==> src/rtl/sel_pkg.sv <==
// Shared selector types for the button front-end and the 2-to-4 decoder.
package sel_pkg;
  localparam int unsigned NUM_W = 2;

  typedef logic [NUM_W-1:0] num_t;

  localparam num_t NUM_MAX = 2'd3;
endpackage

==> src/rtl/sel_debounce_counter_debounce.sv <==
// One button channel: 2-flop synchroniser, counting debouncer and
// rising-edge pulse of the debounced level.
module debounce #(
  parameter int unsigned DEBOUNCE_CYCLES = 16
) (
  input  logic clk_i,
  input  logic reset_n,
  input  logic raw_i,
  output logic level_o,
  output logic rise_o
);
  localparam int unsigned CNT_W = $clog2(DEBOUNCE_CYCLES);
  localparam logic [CNT_W-1:0] CNT_LAST = CNT_W'(DEBOUNCE_CYCLES - 1);

  logic             r_s1;
  logic             r_s2;
  logic             r_stable;
  logic             r_stable_q;
  logic [CNT_W-1:0] r_cnt;

  // Any return of s2 to the accepted level restarts the count.
  always_ff @(posedge clk_i or negedge reset_n) begin
    if (!reset_n) begin
      r_s1       <= 1'b0;
      r_s2       <= 1'b0;
      r_stable   <= 1'b0;
      r_stable_q <= 1'b0;
      r_cnt      <= '0;
    end else begin
      r_s1       <= raw_i;
      r_s2       <= r_s1;
      r_stable_q <= r_stable;
      if (r_s2 == r_stable) begin
        r_cnt <= '0;
      end else if (r_cnt == CNT_LAST) begin
        r_stable <= r_s2;
        r_cnt    <= '0;
      end else begin
        r_cnt <= r_cnt + CNT_W'(1);
      end
    end
  end

  assign level_o = r_stable;
  assign rise_o  = r_stable & ~r_stable_q;
endmodule

==> src/rtl/sel_debounce_counter.sv <==
// Turns debounced up/down button presses into the 2-bit decoder selector
// with a one-cycle change strobe.
module sel_debounce_counter
  import sel_pkg::*;
#(
  parameter int unsigned DEBOUNCE_CYCLES = 16
) (
  input  logic clk_i,
  input  logic reset_n,
  input  logic btn_up_i,
  input  logic btn_dn_i,
  output num_t num,
  output logic chg
);
  logic w_up_level;
  logic w_up_rise;
  logic w_dn_level;
  logic w_dn_rise;
  logic w_up_press;
  logic w_dn_press;

  debounce #(.DEBOUNCE_CYCLES(DEBOUNCE_CYCLES)) u_up (
    .clk_i   (clk_i),
    .reset_n (reset_n),
    .raw_i   (btn_up_i),
    .level_o (w_up_level),
    .rise_o  (w_up_rise)
  );

  debounce #(.DEBOUNCE_CYCLES(DEBOUNCE_CYCLES)) u_dn (
    .clk_i   (clk_i),
    .reset_n (reset_n),
    .raw_i   (btn_dn_i),
    .level_o (w_dn_level),
    .rise_o  (w_dn_rise)
  );

  assign w_up_press = w_up_rise & w_up_level;
  assign w_dn_press = w_dn_rise & w_dn_level;

  // Simultaneous up and down presses cancel.
  always_ff @(posedge clk_i or negedge reset_n) begin
    if (!reset_n) begin
      num <= '0;
      chg <= 1'b0;
    end else begin
      case ({w_up_press, w_dn_press})
        2'b10: begin
          num <= (num == NUM_MAX) ? '0 : num + NUM_W'(1);
          chg <= 1'b1;
        end
        2'b01: begin
          num <= (num == '0) ? NUM_MAX : num - NUM_W'(1);
          chg <= 1'b1;
        end
        default: chg <= 1'b0;
      endcase
    end
  end
endmodule
==> config.mk <==
export PLATFORM = asap7
export DESIGN_NAME = sel_debounce_counter
export DESIGN_NICKNAME = d
export VERILOG_FILES = /design/src/rtl/sel_pkg.sv /design/src/rtl/sel_debounce_counter_debounce.sv /design/src/rtl/sel_debounce_counter.sv
export SDC_FILE = /design/constraint.sdc
export NUM_CORES = 1
export LEC_CHECK = 0
export ABC_CLOCK_PERIOD_IN_PS = 400
export BUFFER_PORTS_ARGS = -buffer_cell BUFx2_ASAP7_75t_R
export CAP_MARGIN = 20
export CORE_MARGIN = 2.5
export CORE_UTILIZATION = 35
export CORNER = BC
export CTS_BUF_LIST = BUFx8_ASAP7_75t_R
export DETAILED_ROUTE_END_ITERATION = 8
export PLACE_DENSITY_LB_ADDON = 0.12
export SYNTH_ARGS = -nofsm -noshare
export SYNTH_HDL_FRONTEND = slang
export SYNTH_SLANG_ARGS = --single-unit
==> constraint.sdc <==
# times in ps, capacitances in fF
create_clock -name clk_i -period 400 [get_ports clk_i]
set_clock_uncertainty 5 [all_clocks]
set_input_delay 40 -clock clk_i [delete_from_list [all_inputs] [get_ports clk_i]]
set_output_delay 40 -clock clk_i [all_outputs]
set_load 2 [all_outputs]
==> asap7_excerpts/config.mk <==
# From asap7/config.mk (excerpt)
# A value set with ?= is a default, which the design's own settings replace.
export DONT_USE_CELLS          = *x1p*_ASAP7* *xp*_ASAP7*
export DONT_USE_CELLS          += SDF* ICG*
export MIN_ROUTING_LAYER       ?= M2
export MIN_CLK_ROUTING_LAYER   ?= M4
export MAX_ROUTING_LAYER       ?= M7
==> asap7_excerpts/tech.lef <==
# From asap7/lef/asap7_tech_1x_201209.lef (excerpt)
LAYER M1
  TYPE ROUTING ;
  DIRECTION VERTICAL ;
  PITCH 0.036 ;
  WIDTH 0.018 ;
END M1
LAYER M2
  TYPE ROUTING ;
  DIRECTION HORIZONTAL ;
  WIDTH 0.018 ;
  PITCH 0.045 0.036 ;
END M2
LAYER M3
  TYPE ROUTING ;
  DIRECTION VERTICAL ;
  PITCH 0.036 ;
  WIDTH 0.018 ;
END M3
LAYER M4
  TYPE ROUTING ;
  DIRECTION HORIZONTAL ;
  PITCH 0.048 ;
  WIDTH 0.024 ;
END M4
LAYER M5
  TYPE ROUTING ;
  DIRECTION VERTICAL ;
  PITCH 0.048 ;
  WIDTH 0.024 ;
END M5
LAYER M6
  TYPE ROUTING ;
  DIRECTION HORIZONTAL ;
  PITCH 0.064 ;
  WIDTH 0.032 ;
END M6
LAYER M7
  TYPE ROUTING ;
  DIRECTION VERTICAL ;
  PITCH 0.064 ;
  WIDTH 0.032 ;
  TYPE ROUTING ;
  DIRECTION VERTICAL ;
END M7
# From asap7/lef/asap7sc7p5t_28_R_1x_220121a.lef (excerpt)
SITE asap7sc7p5t
  CLASS CORE ;
  SIZE 0.054 BY 0.270 ;
END asap7sc7p5t
==> asap7_excerpts/setRC.tcl <==
# From asap7/setRC.tcl (excerpt)
# kohm/um and fF/um, for estimates until the routed wires are extracted.
set_layer_rc -layer M2 -resistance 4.62311E-02 -capacitance 1.84542E-01
set_layer_rc -layer M3 -resistance 3.63251E-02 -capacitance 1.53955E-01
set_layer_rc -layer M4 -resistance 2.03083E-02 -capacitance 1.89434E-01
set_layer_rc -layer M5 -resistance 1.93005E-02 -capacitance 1.71593E-01
set_layer_rc -layer M6 -resistance 1.18619E-02 -capacitance 1.76146E-01
set_layer_rc -layer M7 -resistance 1.25311E-02 -capacitance 1.47030E-01
set_wire_rc -signal -resistance 3.23151E-02 -capacitance 1.73323E-01
set_wire_rc -clock -resistance 5.13971E-02 -capacitance 1.44549E-01
==> asap7_excerpts/cells.lib <==
/* Excerpt of the cell library that the flow read, with its values unchanged. It holds, for a
   selection of cell families, the type with the most instances after synthesis of run 1. Some cells
   of the worst setup path after layout of run 1 are included. Some of that path's arcs have their
   delay table, with only the index points near the path's slews and loads. All files have the units
   and conditions of the first. Other cells, attributes and tables are omitted. */
/* asap7/lib/NLDM/asap7sc7p5t_INVBUF_RVT_FF_nldm_220122.lib.gz */
library (asap7sc7p5t_INVBUF_RVT_FF_nldm_211120) {
  delay_model : table_lookup;
  capacitive_load_unit (1,ff);
  leakage_power_unit : "1pW";
  time_unit : "1ps";
  voltage_unit : "1V";
  input_threshold_pct_fall : 50;
  input_threshold_pct_rise : 50;
  nom_temperature : 0;
  nom_voltage : 0.77;
  output_threshold_pct_fall : 50;
  output_threshold_pct_rise : 50;
  slew_lower_threshold_pct_fall : 10;
  slew_lower_threshold_pct_rise : 10;
  slew_upper_threshold_pct_fall : 90;
  slew_upper_threshold_pct_rise : 90;
  operating_conditions (PVT_0P77V_0C) {
    process : 1;
    temperature : 0;
    voltage : 0.77;
  }
  lu_table_template (delay_template_7x7_x1) {
    variable_1 : input_net_transition;
    variable_2 : total_output_net_capacitance;
  }
  cell (BUFx2_ASAP7_75t_R) {
    area : 0.0729;
    pin (Y) {
      direction : output;
      function : "A";
      timing () {
        related_pin : "A";
        timing_sense : positive_unate;
        timing_type : combinational;
        cell_rise (delay_template_7x7_x1) {
          index_1 ("5, 10, 20");
          index_2 ("1.44, 2.88");
          values ( \
            "12.833, 15.1458", \
            "14.375, 16.6819", \
            "17.1077, 19.4002" \
          );
        }
      }
    }
    pin (A) {
      direction : input;
      capacitance : 0.577042;
      rise_capacitance : 0.577042;
      fall_capacitance : 0.576706;
    }
  }
  cell (INVx1_ASAP7_75t_R) {
    area : 0.04374;
    leakage_power () {
      value : 32.6162;
    }
    pin (Y) {
      direction : output;
      function : "!A";
      timing () {
        related_pin : "A";
        timing_sense : negative_unate;
        timing_type : combinational;
        cell_rise (delay_template_7x7_x1) {
          index_1 ("20, 40");
          index_2 ("0.72, 1.44");
          values ( \
            "8.68634, 11.5546", \
            "11.5826, 15.3862" \
          );
        }
      }
    }
    pin (A) {
      direction : input;
      capacitance : 0.683716;
      rise_capacitance : 0.683678;
      fall_capacitance : 0.683716;
    }
  }
}
/* asap7/lib/NLDM/asap7sc7p5t_SIMPLE_RVT_FF_nldm_211120.lib.gz */
library (asap7sc7p5t_SIMPLE_RVT_FF_nldm_250407) {
  cell (AND3x1_ASAP7_75t_R) {
    area : 0.08748;
    cell_leakage_power : 64.4823;
    leakage_power () {
      value : 64.4823;
    }
    pin (Y) {
      direction : output;
      function : "(A * B * C)";
    }
    pin (A) {
      direction : input;
      capacitance : 0.653322;
      rise_capacitance : 0.652422;
      fall_capacitance : 0.653322;
    }
    pin (B) {
      direction : input;
      capacitance : 0.612447;
      rise_capacitance : 0.612447;
      fall_capacitance : 0.601276;
    }
    pin (C) {
      direction : input;
      capacitance : 0.645417;
      rise_capacitance : 0.645417;
      fall_capacitance : 0.633478;
    }
  }
}
/* asap7/lib/NLDM/asap7sc7p5t_SEQ_RVT_FF_nldm_220123.lib */
library (asap7sc7p5t_SEQ_RVT_FF_nldm_220123) {
  lu_table_template (delay_template_7x7) {
    variable_1 : input_net_transition;
    variable_2 : total_output_net_capacitance;
  }
  cell (DFFASRHQNx1_ASAP7_75t_R) {
    area : 0.37908;
    leakage_power () {
      value : 190.671;
    }
    pin (QN) {
      direction : output;
      function : "IQN";
      timing () {
        related_pin : "CLK";
        timing_sense : non_unate;
        timing_type : rising_edge;
        cell_fall (delay_template_7x7) {
          index_1 ("10, 20, 40");
          index_2 ("2.88, 5.76");
          values ( \
            "48.2945, 57.9249", \
            "51.0991, 60.73", \
            "55.2367, 64.8754" \
          );
        }
      }
    }
    pin (CLK) {
      direction : input;
      capacitance : 0.503152;
      rise_capacitance : 0.503152;
      fall_capacitance : 0.502958;
    }
    pin (D) {
      direction : input;
      capacitance : 0.623429;
      rise_capacitance : 0.623429;
      fall_capacitance : 0.620511;
    }
    pin (RESETN) {
      direction : input;
      capacitance : 0.802909;
      rise_capacitance : 0.802909;
      fall_capacitance : 0.800303;
    }
    pin (SETN) {
      direction : input;
      capacitance : 1.16446;
      rise_capacitance : 1.16211;
      fall_capacitance : 1.16446;
    }
    ff (IQN,IQNN) {
      clear : "!SETN";
      clocked_on : "CLK";
      next_state : "!D";
      preset : "!RESETN";
    }
  }
}
After elaboration in Yosys (flattened, before gate mapping). Index checks and enable logic that the tools add are counted.

Bits in registers: 19. Logic and storage cells: 44.

$add $sub $neg: 4. Equal/unequal tests: 7. Muxes and demuxes: 8. Bitwise logic cells: 8. Reduce and logical (&&, ||, !) cells: 5.

Operators with widths (number): $mux W4 (4); $add A4 B1 Y4 const B (2); $eq A4 B4 Y1 const B (2); $and A1 B1 Y1 (4); $eq A2 B2 Y1 const B (2); $mux W2 (2); $not A1 Y1 (4); $pmux W2 S2 (1); $reduce_and A2 Y1 (2); $add A2 B1 Y2 const B (1); $eq A1 B1 Y1 (2); $eq A2 B1 Y1 const B (1); $logic_not A2 Y1 (1); $reduce_bool A2 Y1 (1); $reduce_or A2 Y1 (1); $sub A2 B1 Y2 const B (1); $mux W1 (1).

Longest topological paths before layout. Gate-level depths: netlist of run 1.

Depth in word-level cells: 6. Gate-level depth with buffers: 4. Depth with buffers taken out: 4.

Modules after synthesis. Synthesis of run 1 repeated with hierarchy kept, for this count alone.

Cell total of the unflattened synthesis: 69. Area, all modules: 12.058 µm².

Modules (own cells, without submodules): debounce (instances 2, cells each 25, area each 4.549 µm², sequential area each 3.033 µm²); sel_debounce_counter (instances 1, cells each 19, area each 2.960 µm², sequential area each 1.137 µm²).

Worst setup path before layout of run 1. No wires, ideal clock.

Path type: flip-flop to flip-flop. From: register u_dn.r_cnt[0]. To: register u_dn.r_stable (netlist: u_dn.level_o). Library setup time: 14.7 ps. Arrival: 121.9 ps. Required time: 380.3 ps. Path slack: 258.5 ps. Cell stages (with the launch flop): 5. Cells stage by stage: DFFASRHQNx1 -> OR3x1 -> OR2x2 -> NAND2x1 -> OA21x2.

Cells in the longest elaborated chain, start to end: 2.

Ends and longest elaborated chain: start, declared (line sel_debounce_counter_debounce.sv:19) `logic [CNT_W-1:0] r_cnt;`; start signal, assigned (line sel_debounce_counter_debounce.sv:39) `r_cnt <= r_cnt + CNT_W'(1);`; $eq A4 B4 Y1 (line sel_debounce_counter_debounce.sv:35) `end else if (r_cnt == CNT_LAST) begin`; $reduce_and A2 Y1 (no source line); end signal, assigned (line sel_debounce_counter_debounce.sv:36) `r_stable <= r_s2;`; end, declared (line sel_debounce_counter_debounce.sv:17) `logic r_stable;`.

Every way passes these cells. A chain may end at the register's enable or synchronous reset.

Worst setup path after layout of run 1.
From: register num[0]. To: output num[0].

RTL lines: start, declared (line sel_debounce_counter.sv:12) `output num_t num,`; start signal, assigned (line sel_debounce_counter.sv:49) `num <= (num == NUM_MAX) ? '0 : num + NUM_W'(1);`; start signal, assigned (line sel_debounce_counter.sv:53) `num <= (num == '0) ? NUM_MAX : num - NUM_W'(1);`.

No word-level cell between the ends.

Cells and area after synthesis of run 1, for the excerpt's cell types.
Cells by type: DFFASRHQNx1 (number 19, area 7.203 µm²); INVx1 (number 8, area 0.350 µm²); AND3x1 (number 5, area 0.437 µm²); other types (14) (number 30, area 3.353 µm²); all cells (number 62, area 11.343 µm²).

Worst setup path after layout of run 1, arc by arc. With extracted wires. A load is pins plus wire; the timer also models wire resistance, so a delay can differ from the table's value at that load.

Path type: flip-flop to output port. Clock arrival at the launching flip-flop: 34.8 ps.

Arcs: DFFASRHQNx1 (timing arc CLK -> QN, edge in and out rise -> fall, wire delay to the input 0.0 ps, input slew 12.9 ps, fanout 3, output load 3.38 fF, arc delay 50.6 ps, arrival at the output 85.3 ps); INVx1 (timing arc A -> Y, edge in and out fall -> rise, wire delay to the input 0.3 ps, input slew 30.2 ps, fanout 2, output load 1.31 fF, arc delay 12.9 ps, arrival at the output 98.5 ps); BUFx2 (timing arc A -> Y, edge in and out rise -> rise, wire delay to the input 0.1 ps, input slew 15.5 ps, fanout 1, output load 2.20 fF, arc delay 17.0 ps, arrival at the output 115.6 ps).

Arrival: 115.9 ps. Required time: 355.0 ps. Path slack: 239.1 ps.

==> results of run 1 <==
[final timing paths]
| check | slack (ps) | cells past startpoint | endpoint |
|---|---|---|---|
| worst max-delay path | 239 | 2 | num[0] |
| worst min register to register | 25 | 1 | u_up.r_s2$_DFF_PN0_ |
| worst max register to register | 251 | 4 | u_dn.level_o$_DFFE_PN0P_ |
| max in group asynchronous | 369 | 1 | num[1]$_DFFE_PN0P_ |
| min in group asynchronous | 6 | 1 | chg$_DFF_PN0_ |
| worst min-delay path | 0.1 | 1 | u_up.r_s1$_DFF_PN0_ |
[cell type report]
type,instances,area [sq um]
fillers,163,16.0
flip-flops and latches,19,7.20
multi-input cells,32,3.59
well taps,40,1.17
tie cells,19,0.831
clock buffers,3,0.525
repair buffers,7,0.510
inverters,10,0.510
clock inverters,1,0.0437
[power by group through the flow]
stage	combinational, uW	clock (uW)	sequential [uW]
6_report	12.1	57.1	53.4
5_1_grt	12.9	59.5	53.8
4_1_cts	11.9	57.6	53.5
3_5_place_dp	12.0	0	54.4
3_3_place_gp	11.9	0	54.4
2_1_floorplan	8.88	0	54.1
[routing by layer]
metal / up-vias / GRT usage
M7: - / 0
M6: 0 / 0
M5: 0 / 0.00650
M4: 4 / 0.0128
M3: 27 / 0.0266
M2: 334 / 0.0396
M1: 223 / -
[layout by cell type (no fill, tap or decap)]
cell type	n
BUFx8	3
TIEHIx1	19
XNOR2x1	3
AND3x1	5
XOR2x2	4
OR3x1	2
INVx3	1
DFFASRHQNx1	19
AND2x4	1
AO22x2	1
OR2x2	2
INVx4	1
AND2x2	4
OA21x2	2
NAND2x1	5
OA211x2	1
INVx1	9
BUFx2	7
OAI21x1	2
[flip-flops by register name, indices dropped and copies added, names as in the netlist]
signal and flops:
u_dn.r_cnt 4, u_up.r_cnt 4, num 2, chg 1, u_dn.level_o 1, u_dn.r_s1 1, u_dn.r_s2 1, u_dn.r_stable_q 1
u_up.level_o 1, u_up.r_s1 1, u_up.r_s2 1, u_up.r_stable_q 1
[worst max-delay path: stages, from the launching register on]
cell and delay [ps]:
DFFASRHQNx1 51, INVx1 13, BUFx2 17
[per-stage QoR]
step,cells,instance area (sq um),hold slack (ps),util
2_1_floorplan,80,12.1,18.1,-
3_3_place_gp,126,13.7,26.5,0.453
3_5_place_dp,126,13.7,26.5,0.453
4_1_cts,130,14.3,0.00164,0.472
5_1_grt,131,14.4,0.0460,0.474
6_report,131,14.4,0.136,0.474
[cells by family (layout without fill, tap and decap cells)]
family                 Yosys count  after routing
AO/OA/AOI/OAI                    6              6
XOR/XNOR                         7              7
buffers and inverters           10             21
flip-flops                      19             19
other                            1             19
AND/OR/NAND/NOR                 19             19
==> summary.txt, run 1 <==
Yosys
  – Adder-Cell Fraction of Synth Area: 0
  – Largest family of logic cells by synthesized area: simple AND/OR/NAND/NOR gates
  – Area share of the largest cell type after synthesis: 0.635
  – Top-count cell post-synth: DFFASRHQNx1
  – Synth Flop Type: DFFASRHQNx1
  – Synth async-reset ratio: 1.00
  – Post-synthesis compound-gate area fraction: 0.0617
  – Yosys reg bits: 19
  – Area share of xor/xnor cells in the synthesized design: 0.103
  – Mapped cell area: 11.3 sq um
  – Synth unique cells: 17
  – Sequential area share after synthesis: 0.635
  – Most frequent cells after synthesis: DFFASRHQNx1, INVx1, AND3x1, NAND2x1
  – Area leader, netlist: DFFASRHQNx1
  – Syn Inst Count: 62
  – Synth area leaders: DFFASRHQNx1, XOR2x2, XNOR2x1
  – Average cell area after synthesis: 0.183 sq um
  – Post-synthesis simple-gate area fraction: 0.152
  – Ys Warns: 1

Drt
  – Antenna viol nets, final: 0
  – Via density: 4.49
  – M4 wire len: 15 um
  – Routed wl M3: 59 um
  – DR iter-0 viols: 21
  – Via count: 588
  – WL per Instance: 1.08 um
  – Drt total wl: 141 um
  – M2 WL: 62 um
  – Router iterations before antenna repair: 2
  – Max Used Layer: M5
  – Residual DRC count: 0

Power and ir drop
  – Worst IR Drop VDD: 0.00377 V
  – Part of the power in the clock network: 0.466
  – Total power: 123 uW
  – Reg power frac: 0.436
  – Int Pwr: 90.9 uW
  – Logic pwr share: 0.098
  – Switching Share: 0.258
  – Pleak: 0.00610 uW
  – NetSw: 31.7 uW
  – Pwr Density: 8520 mW/mm^2

Global routing
  – Number of global-route vias before repair: 542
  – Gr ovfl total: 0
  – Largest net degree at the start of global routing: 20
  – First-pass GRT wire length: 243 um
  – GRT Overall Usage: 0.0172

Clock network
  – Total CTS buffers: 3
  – Postcts setup bufs: 0
  – Root Buffer: BUFx8
  – PostCTS Resize Cnt: 0
  – TritonCTS clock tree: done
  – Sink Count: 19
  – Worst-Skew Late Latency: 35 ps
  – Clk buf depth: 2
  – Hold_buf cts: 0
  – Htree depth: 1
  – Reg clk slew, reported paths: 13 ps

Critical path
  – Critical Path AT: 116 ps
  – Max FO, Critical Path: 3
  – Critical Path RT: 355 ps
  – Reg2reg start: u_dn.r_cnt[0]$_DFF_PN0_
  – CP Capture Type: primary output
  – Startpoint types: register
  – Setup CP Type: reg -> out
  – Critical path startpoint: num[0]$_DFFE_PN0P_

Timing
  – Tcrit/Tclk final: 0.402
  – Slew headroom: 0.809
  – Worst Tran Pin Value: 61.3 ps
  – Unrepaired setup endpoints after global routing: false
  – Final WS setup: 239 ps
  – Endpoints failing setup: 0
  – Max Slew Vio Count: 0
  – Minimum clock period: 161 ps
  – Final hold violation count: 0
  – TNS Setup: 0 ps
  – Fmax: 6220 MHz

Die
  – Die X: 10.7 um
  – Die area: 114 sq um
  – Die Span Y: 10.7 um
  – Row cnt: 20
  – Initial core utilization: 0.374
  – I/O pin cnt: 7
  – Core Box Area: 30.3 sq um

Run
  – Max-cap viol count: 0

Layout
  – Area Growth Syn to Fin: 26.7%
  – Final-stage net count: 96
  – Share of cells above drive strength 1: 0.297
  – Antenna diode count: 0

Status
  – Status: finished, final reports clean

Place
  – HPWL after DPL: 109 um
  – Port-buffer cells: 6
  – Post-Place Setup Slack: 253 ps
  – Final GP Congestion: 0.462

Hold path
  – Worst min path class: in -> reg
  – Min-delay src: btn_up_i
No activity file was read; power rests on OpenSTA's default activity.
==> run 2, diff against run 1 <==
--- a/config.mk
+++ b/config.mk
@@ -5,7 +5,7 @@
 export SDC_FILE = /design/constraint.sdc
 export NUM_CORES = 1
 export LEC_CHECK = 0
-export ABC_CLOCK_PERIOD_IN_PS = 400
+export ABC_CLOCK_PERIOD_IN_PS = 163
 export BUFFER_PORTS_ARGS = -buffer_cell BUFx2_ASAP7_75t_R
 export CAP_MARGIN = 20
 export CORE_MARGIN = 2.5
==> constraint.sdc (replaced) <==
# times in ps, capacitances in fF
create_clock -name clk_i -period 163 [get_ports clk_i]
set_clock_uncertainty 5 [all_clocks]
set_input_delay 16.3 -clock clk_i [delete_from_list [all_inputs] [get_ports clk_i]]
set_output_delay 16.3 -clock clk_i [all_outputs]
set_load 2 [all_outputs]
==> run 2 against run 1 <==
  * Die area is the same
  * Combinational power increased to 2.9 times the previous value
  * Worst setup slack got worse by 220 ps
  * Critical path depth increased by 2
  * Global-route usage barely moved
==> summary.txt, run 2 (same netlist as run 1, synthesis figures left out) <==
Layout
  – Area of the multi-input gates: 3.59 sq um
  – Largest regs: u_dn.r_cnt (4), u_up.r_cnt (4), num (2)
  – Final Util: 0.494
  – Fillers: 163
  – Commonest non-fill, non-tap cells in the layout: DFFASRHQNx1, TIEHIx1, BUFx2
  – Share of cells above drive strength 1: 0.364
  – Final-stage net count: 104
  – Antenna diode count: 0
  – Area Growth Syn to Fin: 32.1%
  – FF/Latch Area: 7.20 sq um

Clock network
  – Reg clk slew, reported paths: 11 ps
  – PostCTS Resize Cnt: 0
  – Sink Count: 19
  – Htree depth: 1
  – Total CTS buffers: 3
  – Clk buf depth: 2
  – TritonCTS clock tree: done
  – Worst-Skew Late Latency: 34 ps
  – Root Buffer: BUFx8

Critical path
  – Reg2reg start: u_up.r_cnt[0]$_DFF_PN0_
  – CP max stage cell: DFFASRHQNx1
  – Worst r2r dst: u_up.level_o$_DFFE_PN0P_
  – R2r worst-path depth: 4
  – Crit path cell chain: OR3x1 -> OR2x2 -> NAND2x1 -> OA21x2
  – Reg2Reg Setup Slack: 17 ps
  – Critical path startpoint: u_up.r_cnt[0]$_DFF_PN0_
  – Setup CP Type: reg -> reg
  – Critical Path RT: 179 ps
  – Critical Path AT: 162 ps
  – Crit-path leading delay family: simple AND/OR/NAND/NOR gates
  – Worst stage delay on the critical path: 51 ps
  – Max FO, Critical Path: 4
  – Startpoint types: register
  – CP Capture Type: register
  – Bufs and invs on worst path: 0

Drt
  – Residual DRC count: 0
  – Antenna viol nets, final: 0
  – WL per Instance: 1.06 um
  – Drt total wl: 147 um
  – Via count: 598
  – Router iterations before antenna repair: 3
  – Via density: 4.30
  – DR iter-0 viols: 30

Power and ir drop
  – Pwr Density: 20500 mW/mm^2
  – Worst IR Drop VDD: 0.00897 V
  – Pleak: 0.00651 uW
  – Total power: 308 uW

Global routing
  – Number of global-route vias before repair: 577
  – Gr ovfl total: 0
  – GRT Overall Usage: 0.0176
  – Largest net degree at the start of global routing: 20
  – First-pass GRT wire length: 249 um

Die
  – Die area: 114 sq um
  – Core Box Area: 30.3 sq um
  – Die Span Y: 10.7 um
  – I/O pin cnt: 7
  – Row cnt: 20
  – Initial core utilization: 0.374
  – Die X: 10.7 um

Timing
  – Minimum clock period: 146 ps
  – Fmax: 6850 MHz
  – Final hold violation count: 0
  – Tcrit/Tclk final: 0.896
  – Max Slew Vio Count: 0
  – Final WS setup: 17.0 ps
  – Hold_ws: 6.24 ps
  – Unrepaired setup endpoints after global routing: false
  – TNS Setup: 0 ps
  – Worst Tran Pin Value: 62.4 ps
  – Slew headroom: 0.805
  – Endpoints failing setup: 0

Run
  – Max-cap viol count: 0

Place
  – Port-buffer cells: 6
  – Post-Place Setup Slack: 19.1 ps
  – Final GP Congestion: 0.450
  – HPWL after DPL: 110 um

Status
  – Status: finished, final reports clean

Hold path
  – Worst min path class: in -> async
run 2: cell count changes in the layout (fill, tap and decap cells not counted), sizes merged:
cell	previous run	this run
BUF	10	18
run 2: worst min-delay path, cell delays in order:
cell and delay [ps]:
BUFx2 10, BUFx2 11, BUFx2 30
run 2: worst max path at each step:
stage | endpoint | slack, ps | cells after the start
2_1_floorplan | u_dn.level_o$_DFFE_PN0P_ | 21 | 4
3_3_place_gp | u_up.level_o$_DFFE_PN0P_ | 21 | 4
3_5_place_dp | u_up.level_o$_DFFE_PN0P_ | 19 | 4
4_1_cts | u_up.level_o$_DFFE_PN0P_ | 18 | 4
5_1_grt | u_up.level_o$_DFFE_PN0P_ | 14 | 4
6_report | u_up.level_o$_DFFE_PN0P_ | 17 | 4
run 2: per-layer routing:
layer,global-route usage,wire length [um]
M7,0,0
M6,0,0
M5,0.00758,2
M4,0.0114,11
M3,0.0304,66
M2,0.0376,66
run 2: timing repair:
action | CTS | global route
setup buffers | 0 | 0
endpoints found under the hold margin | 21 | 0
endpoints found under the setup margin | 0 | 0
hold buffers | 8 | 0
run 2: through the flow:
step | instances | instance area, sq um
after detailed placement | 127 | 13.8
after global routing | 139 | 15.0
after global placement | 127 | 13.8
final | 139 | 15.0
after floorplan | 80 | 12.1
after CTS | 139 | 15.0
run 2: where the power goes:
| part | internal [uW] | leakage [uW] | switching [uW] |
|---|---|---|---|
| combinational | 18.6 | 0.00400 | 16.2 |
| sequential | 123 | 0.00202 | 7.51 |
| clock | 85.4 | 0.000489 | 56.8 |
| total | 227 | 0.00651 | 80.5 |
run 2: layout make-up:
cell class	instances	area share
clock buffer	3	0.0350
multi-input combinational	32	0.239
tie	19	0.0554
inverter	10	0.0340
tap	40	0.0778
clock inverter	1	0.00389
sequential	19	0.481
timing repair buffer	15	0.0739
==> run 3, diff against run 2 <==
--- a/config.mk
+++ b/config.mk
@@ -16,4 +16,6 @@
 export PLACE_DENSITY_LB_ADDON = 0.12
 export SYNTH_ARGS = -nofsm -noshare
 export SYNTH_HDL_FRONTEND = slang
+export SYNTH_HIERARCHICAL = 1
+export SYNTH_MINIMUM_KEEP_SIZE = 0
 export SYNTH_SLANG_ARGS = --single-unit
==> run 3 against run 2 <==
  * Via count up 11%
  * Non-clock buffer count up 3
  * Synthesized cell count up 11%
  * Clock power about the same
  * Worst setup slack worse by 1.6 ps
  * Total power down 3.0%
  * Sequential cell count unchanged
  * Clock-buffer cell count unchanged
  * Final cell count up 5.8%
==> summary.txt, run 3 <==
Critical path
  – Bufs and invs on worst path: 1
  – Reg2reg start: u_up/level_o$_DFFE_PN0P_
  – Reg2Reg Setup Slack: 15 ps
  – Critical Path RT: 179 ps
  – Setup CP Type: reg -> reg
  – CP max stage cell: DFFASRHQNx1
  – Worst stage delay on the critical path: 45 ps
  – Crit path cell chain: INVx2 -> AND2x2 -> AND2x4 -> AO211x2 -> AND4x2
  – Startpoint types: register
  – Worst r2r dst: num[1]$_DFFE_PN0P_
  – R2r worst-path depth: 5
  – Critical Path AT: 164 ps
  – CP Capture Type: register
  – Crit-path leading delay family: simple AND/OR/NAND/NOR gates
  – Max FO, Critical Path: 2

Layout
  – Area Growth Syn to Fin: 31.8%
  – Fillers: 158
  – FF/Latch Area: 7.20 sq um
  – Final-stage net count: 112
  – Antenna diode count: 0
  – Area of the multi-input gates: 4.30 sq um
  – Largest regs: u_dn/r_cnt (4), u_up/r_cnt (4), num (2)
  – Commonest non-fill, non-tap cells in the layout: DFFASRHQNx1, TIEHIx1, BUFx2
  – Share of cells above drive strength 1: 0.402

Run
  – Max-cap viol count: 0

Place
  – Final GP Congestion: 0.446
  – Port-buffer cells: 6
  – HPWL after DPL: 117 um
  – Post-Place Setup Slack: 15.9 ps

Yosys
  – Most frequent cells after synthesis: DFFASRHQNx1, INVx1, AND2x2, NAND2x1
  – Synth Flop Type: DFFASRHQNx1
  – Synth unique cells: 19
  – Average cell area after synthesis: 0.175 sq um
  – Synth area leaders: DFFASRHQNx1, XOR2x2, AND2x2
  – Synth async-reset ratio: 1.00
  – Ys Warns: 34
  – Top-count cell post-synth: DFFASRHQNx1
  – Yosys reg bits: 19
  – Sequential area share after synthesis: 0.597
  – Mapped cell area: 12.1 sq um
  – Syn Inst Count: 69
  – Area share of the largest cell type after synthesis: 0.597
  – Area leader, netlist: DFFASRHQNx1

Clock network
  – Total CTS buffers: 3
  – TritonCTS clock tree: done
  – Worst-Skew Late Latency: 33 ps
  – PostCTS Resize Cnt: 0
  – Root Buffer: BUFx8
  – Reg clk slew, reported paths: 11 ps
  – Htree depth: 1
  – Sink Count: 19
  – Clk buf depth: 2

Timing
  – Slew headroom: 0.796
  – Tcrit/Tclk final: 0.905
  – TNS Setup: 0 ps
  – Minimum clock period: 148 ps
  – Endpoints failing setup: 0
  – Fmax: 6780 MHz
  – Worst Tran Pin Value: 65.1 ps
  – Max Slew Vio Count: 0
  – Unrepaired setup endpoints after global routing: false
  – Final hold violation count: 0
  – Final WS setup: 15.4 ps

Hold path
  – Worst min path class: in -> async

Power and ir drop
  – Pleak: 0.00731 uW
  – Total power: 299 uW
  – Pwr Density: 18800 mW/mm^2
  – Worst IR Drop VDD: 0.00885 V

Global routing
  – GRT Overall Usage: 0.0176
  – First-pass GRT wire length: 276 um
  – Largest net degree at the start of global routing: 20
  – Number of global-route vias before repair: 630
  – Gr ovfl total: 0

Die
  – Row cnt: 20
  – Core Box Area: 31.2 sq um
  – Initial core utilization: 0.386
  – Die area: 118 sq um
  – I/O pin cnt: 7
  – Die X: 10.9 um
  – Die Span Y: 10.9 um

Drt
  – Antenna viol nets, final: 0
  – Router iterations before antenna repair: 2
  – Via density: 4.52
  – WL per Instance: 1.06 um
  – Drt total wl: 156 um
  – DR iter-0 viols: 3
  – Residual DRC count: 0
  – Via count: 664

Status
  – Status: finished, final reports clean
==> run 3: worst min-delay path, stage by stage <==
cell and delay [ps]:
BUFx2 10, BUFx2 11, BUFx2 30
==> run 3: where the power goes <==
group / switching [uW] / internal [uW] / leakage [uW] / total, uW
clock: 57.5 / 85.4 / 0.000489 / 143
combinational: 13.3 / 15.1 / 0.00481 / 28.4
sequential: 7.38 / 120 / 0.00202 / 127
total: 78.1 / 220 / 0.00731 / 299
==> run 3: kinds of logic after synthesis <==
kind of cell	share of synthesized area
xor gates and xnor gates	0.0822
buffers and inverters	0.0351
AOI/OAI and AO/OA	0.0629
and+or+nand+nor	0.212
other	0.0109
DFF	0.597
==> run 3: how the worst max path moves through the flow <==
stage                              from                  to  cells after the start
2_1_floorplan  u_up/level_o$_DFFE_PN0P_  num[1]$_DFFE_PN0P_                      5
3_3_place_gp   u_up/level_o$_DFFE_PN0P_  num[1]$_DFFE_PN0P_                      5
3_5_place_dp   u_up/level_o$_DFFE_PN0P_  num[1]$_DFFE_PN0P_                      5
4_1_cts        u_up/level_o$_DFFE_PN0P_  num[1]$_DFFE_PN0P_                      5
5_1_grt        u_up/level_o$_DFFE_PN0P_  num[1]$_DFFE_PN0P_                      5
6_report       u_up/level_o$_DFFE_PN0P_  num[1]$_DFFE_PN0P_                      5
==> run 3: repair_timing <==
item	in CTS	in global routing
hold buffers	8	0
endpoints found under the hold margin	21	0
setup buffers	0	0
==> run 3: per-layer routing <==
metal  wire length, um  global-route usage  part of all wire
M6                   0                   0                 0
M3                  71              0.0287              0.46
M7                   0                   0                 0
M4                  14              0.0106             0.090
M2                  66              0.0392              0.42
M5                   5             0.00879             0.032
==> run 3: final cells by class <==
class,count,area share
inverters,9,0.0275
multi-input cells,38,0.271
clock inverters,1,0.00367
tie cells,19,0.0523
repair buffers,18,0.0862
clock buffers,3,0.0330
well taps,40,0.0734
flip-flops and latches,19,0.453
==> run 3: per-stage QoR <==
step	cell area, sq um	std cells	utilization	hold slack (ps)
floorplan	12.8	85	-	-5.60
global placement	14.7	135	0.472	12.5
detailed placement	14.7	135	0.472	12.5
CTS	15.9	147	0.509	8.69
global route	15.9	147	0.509	10.1
finish	15.9	147	0.509	5.73
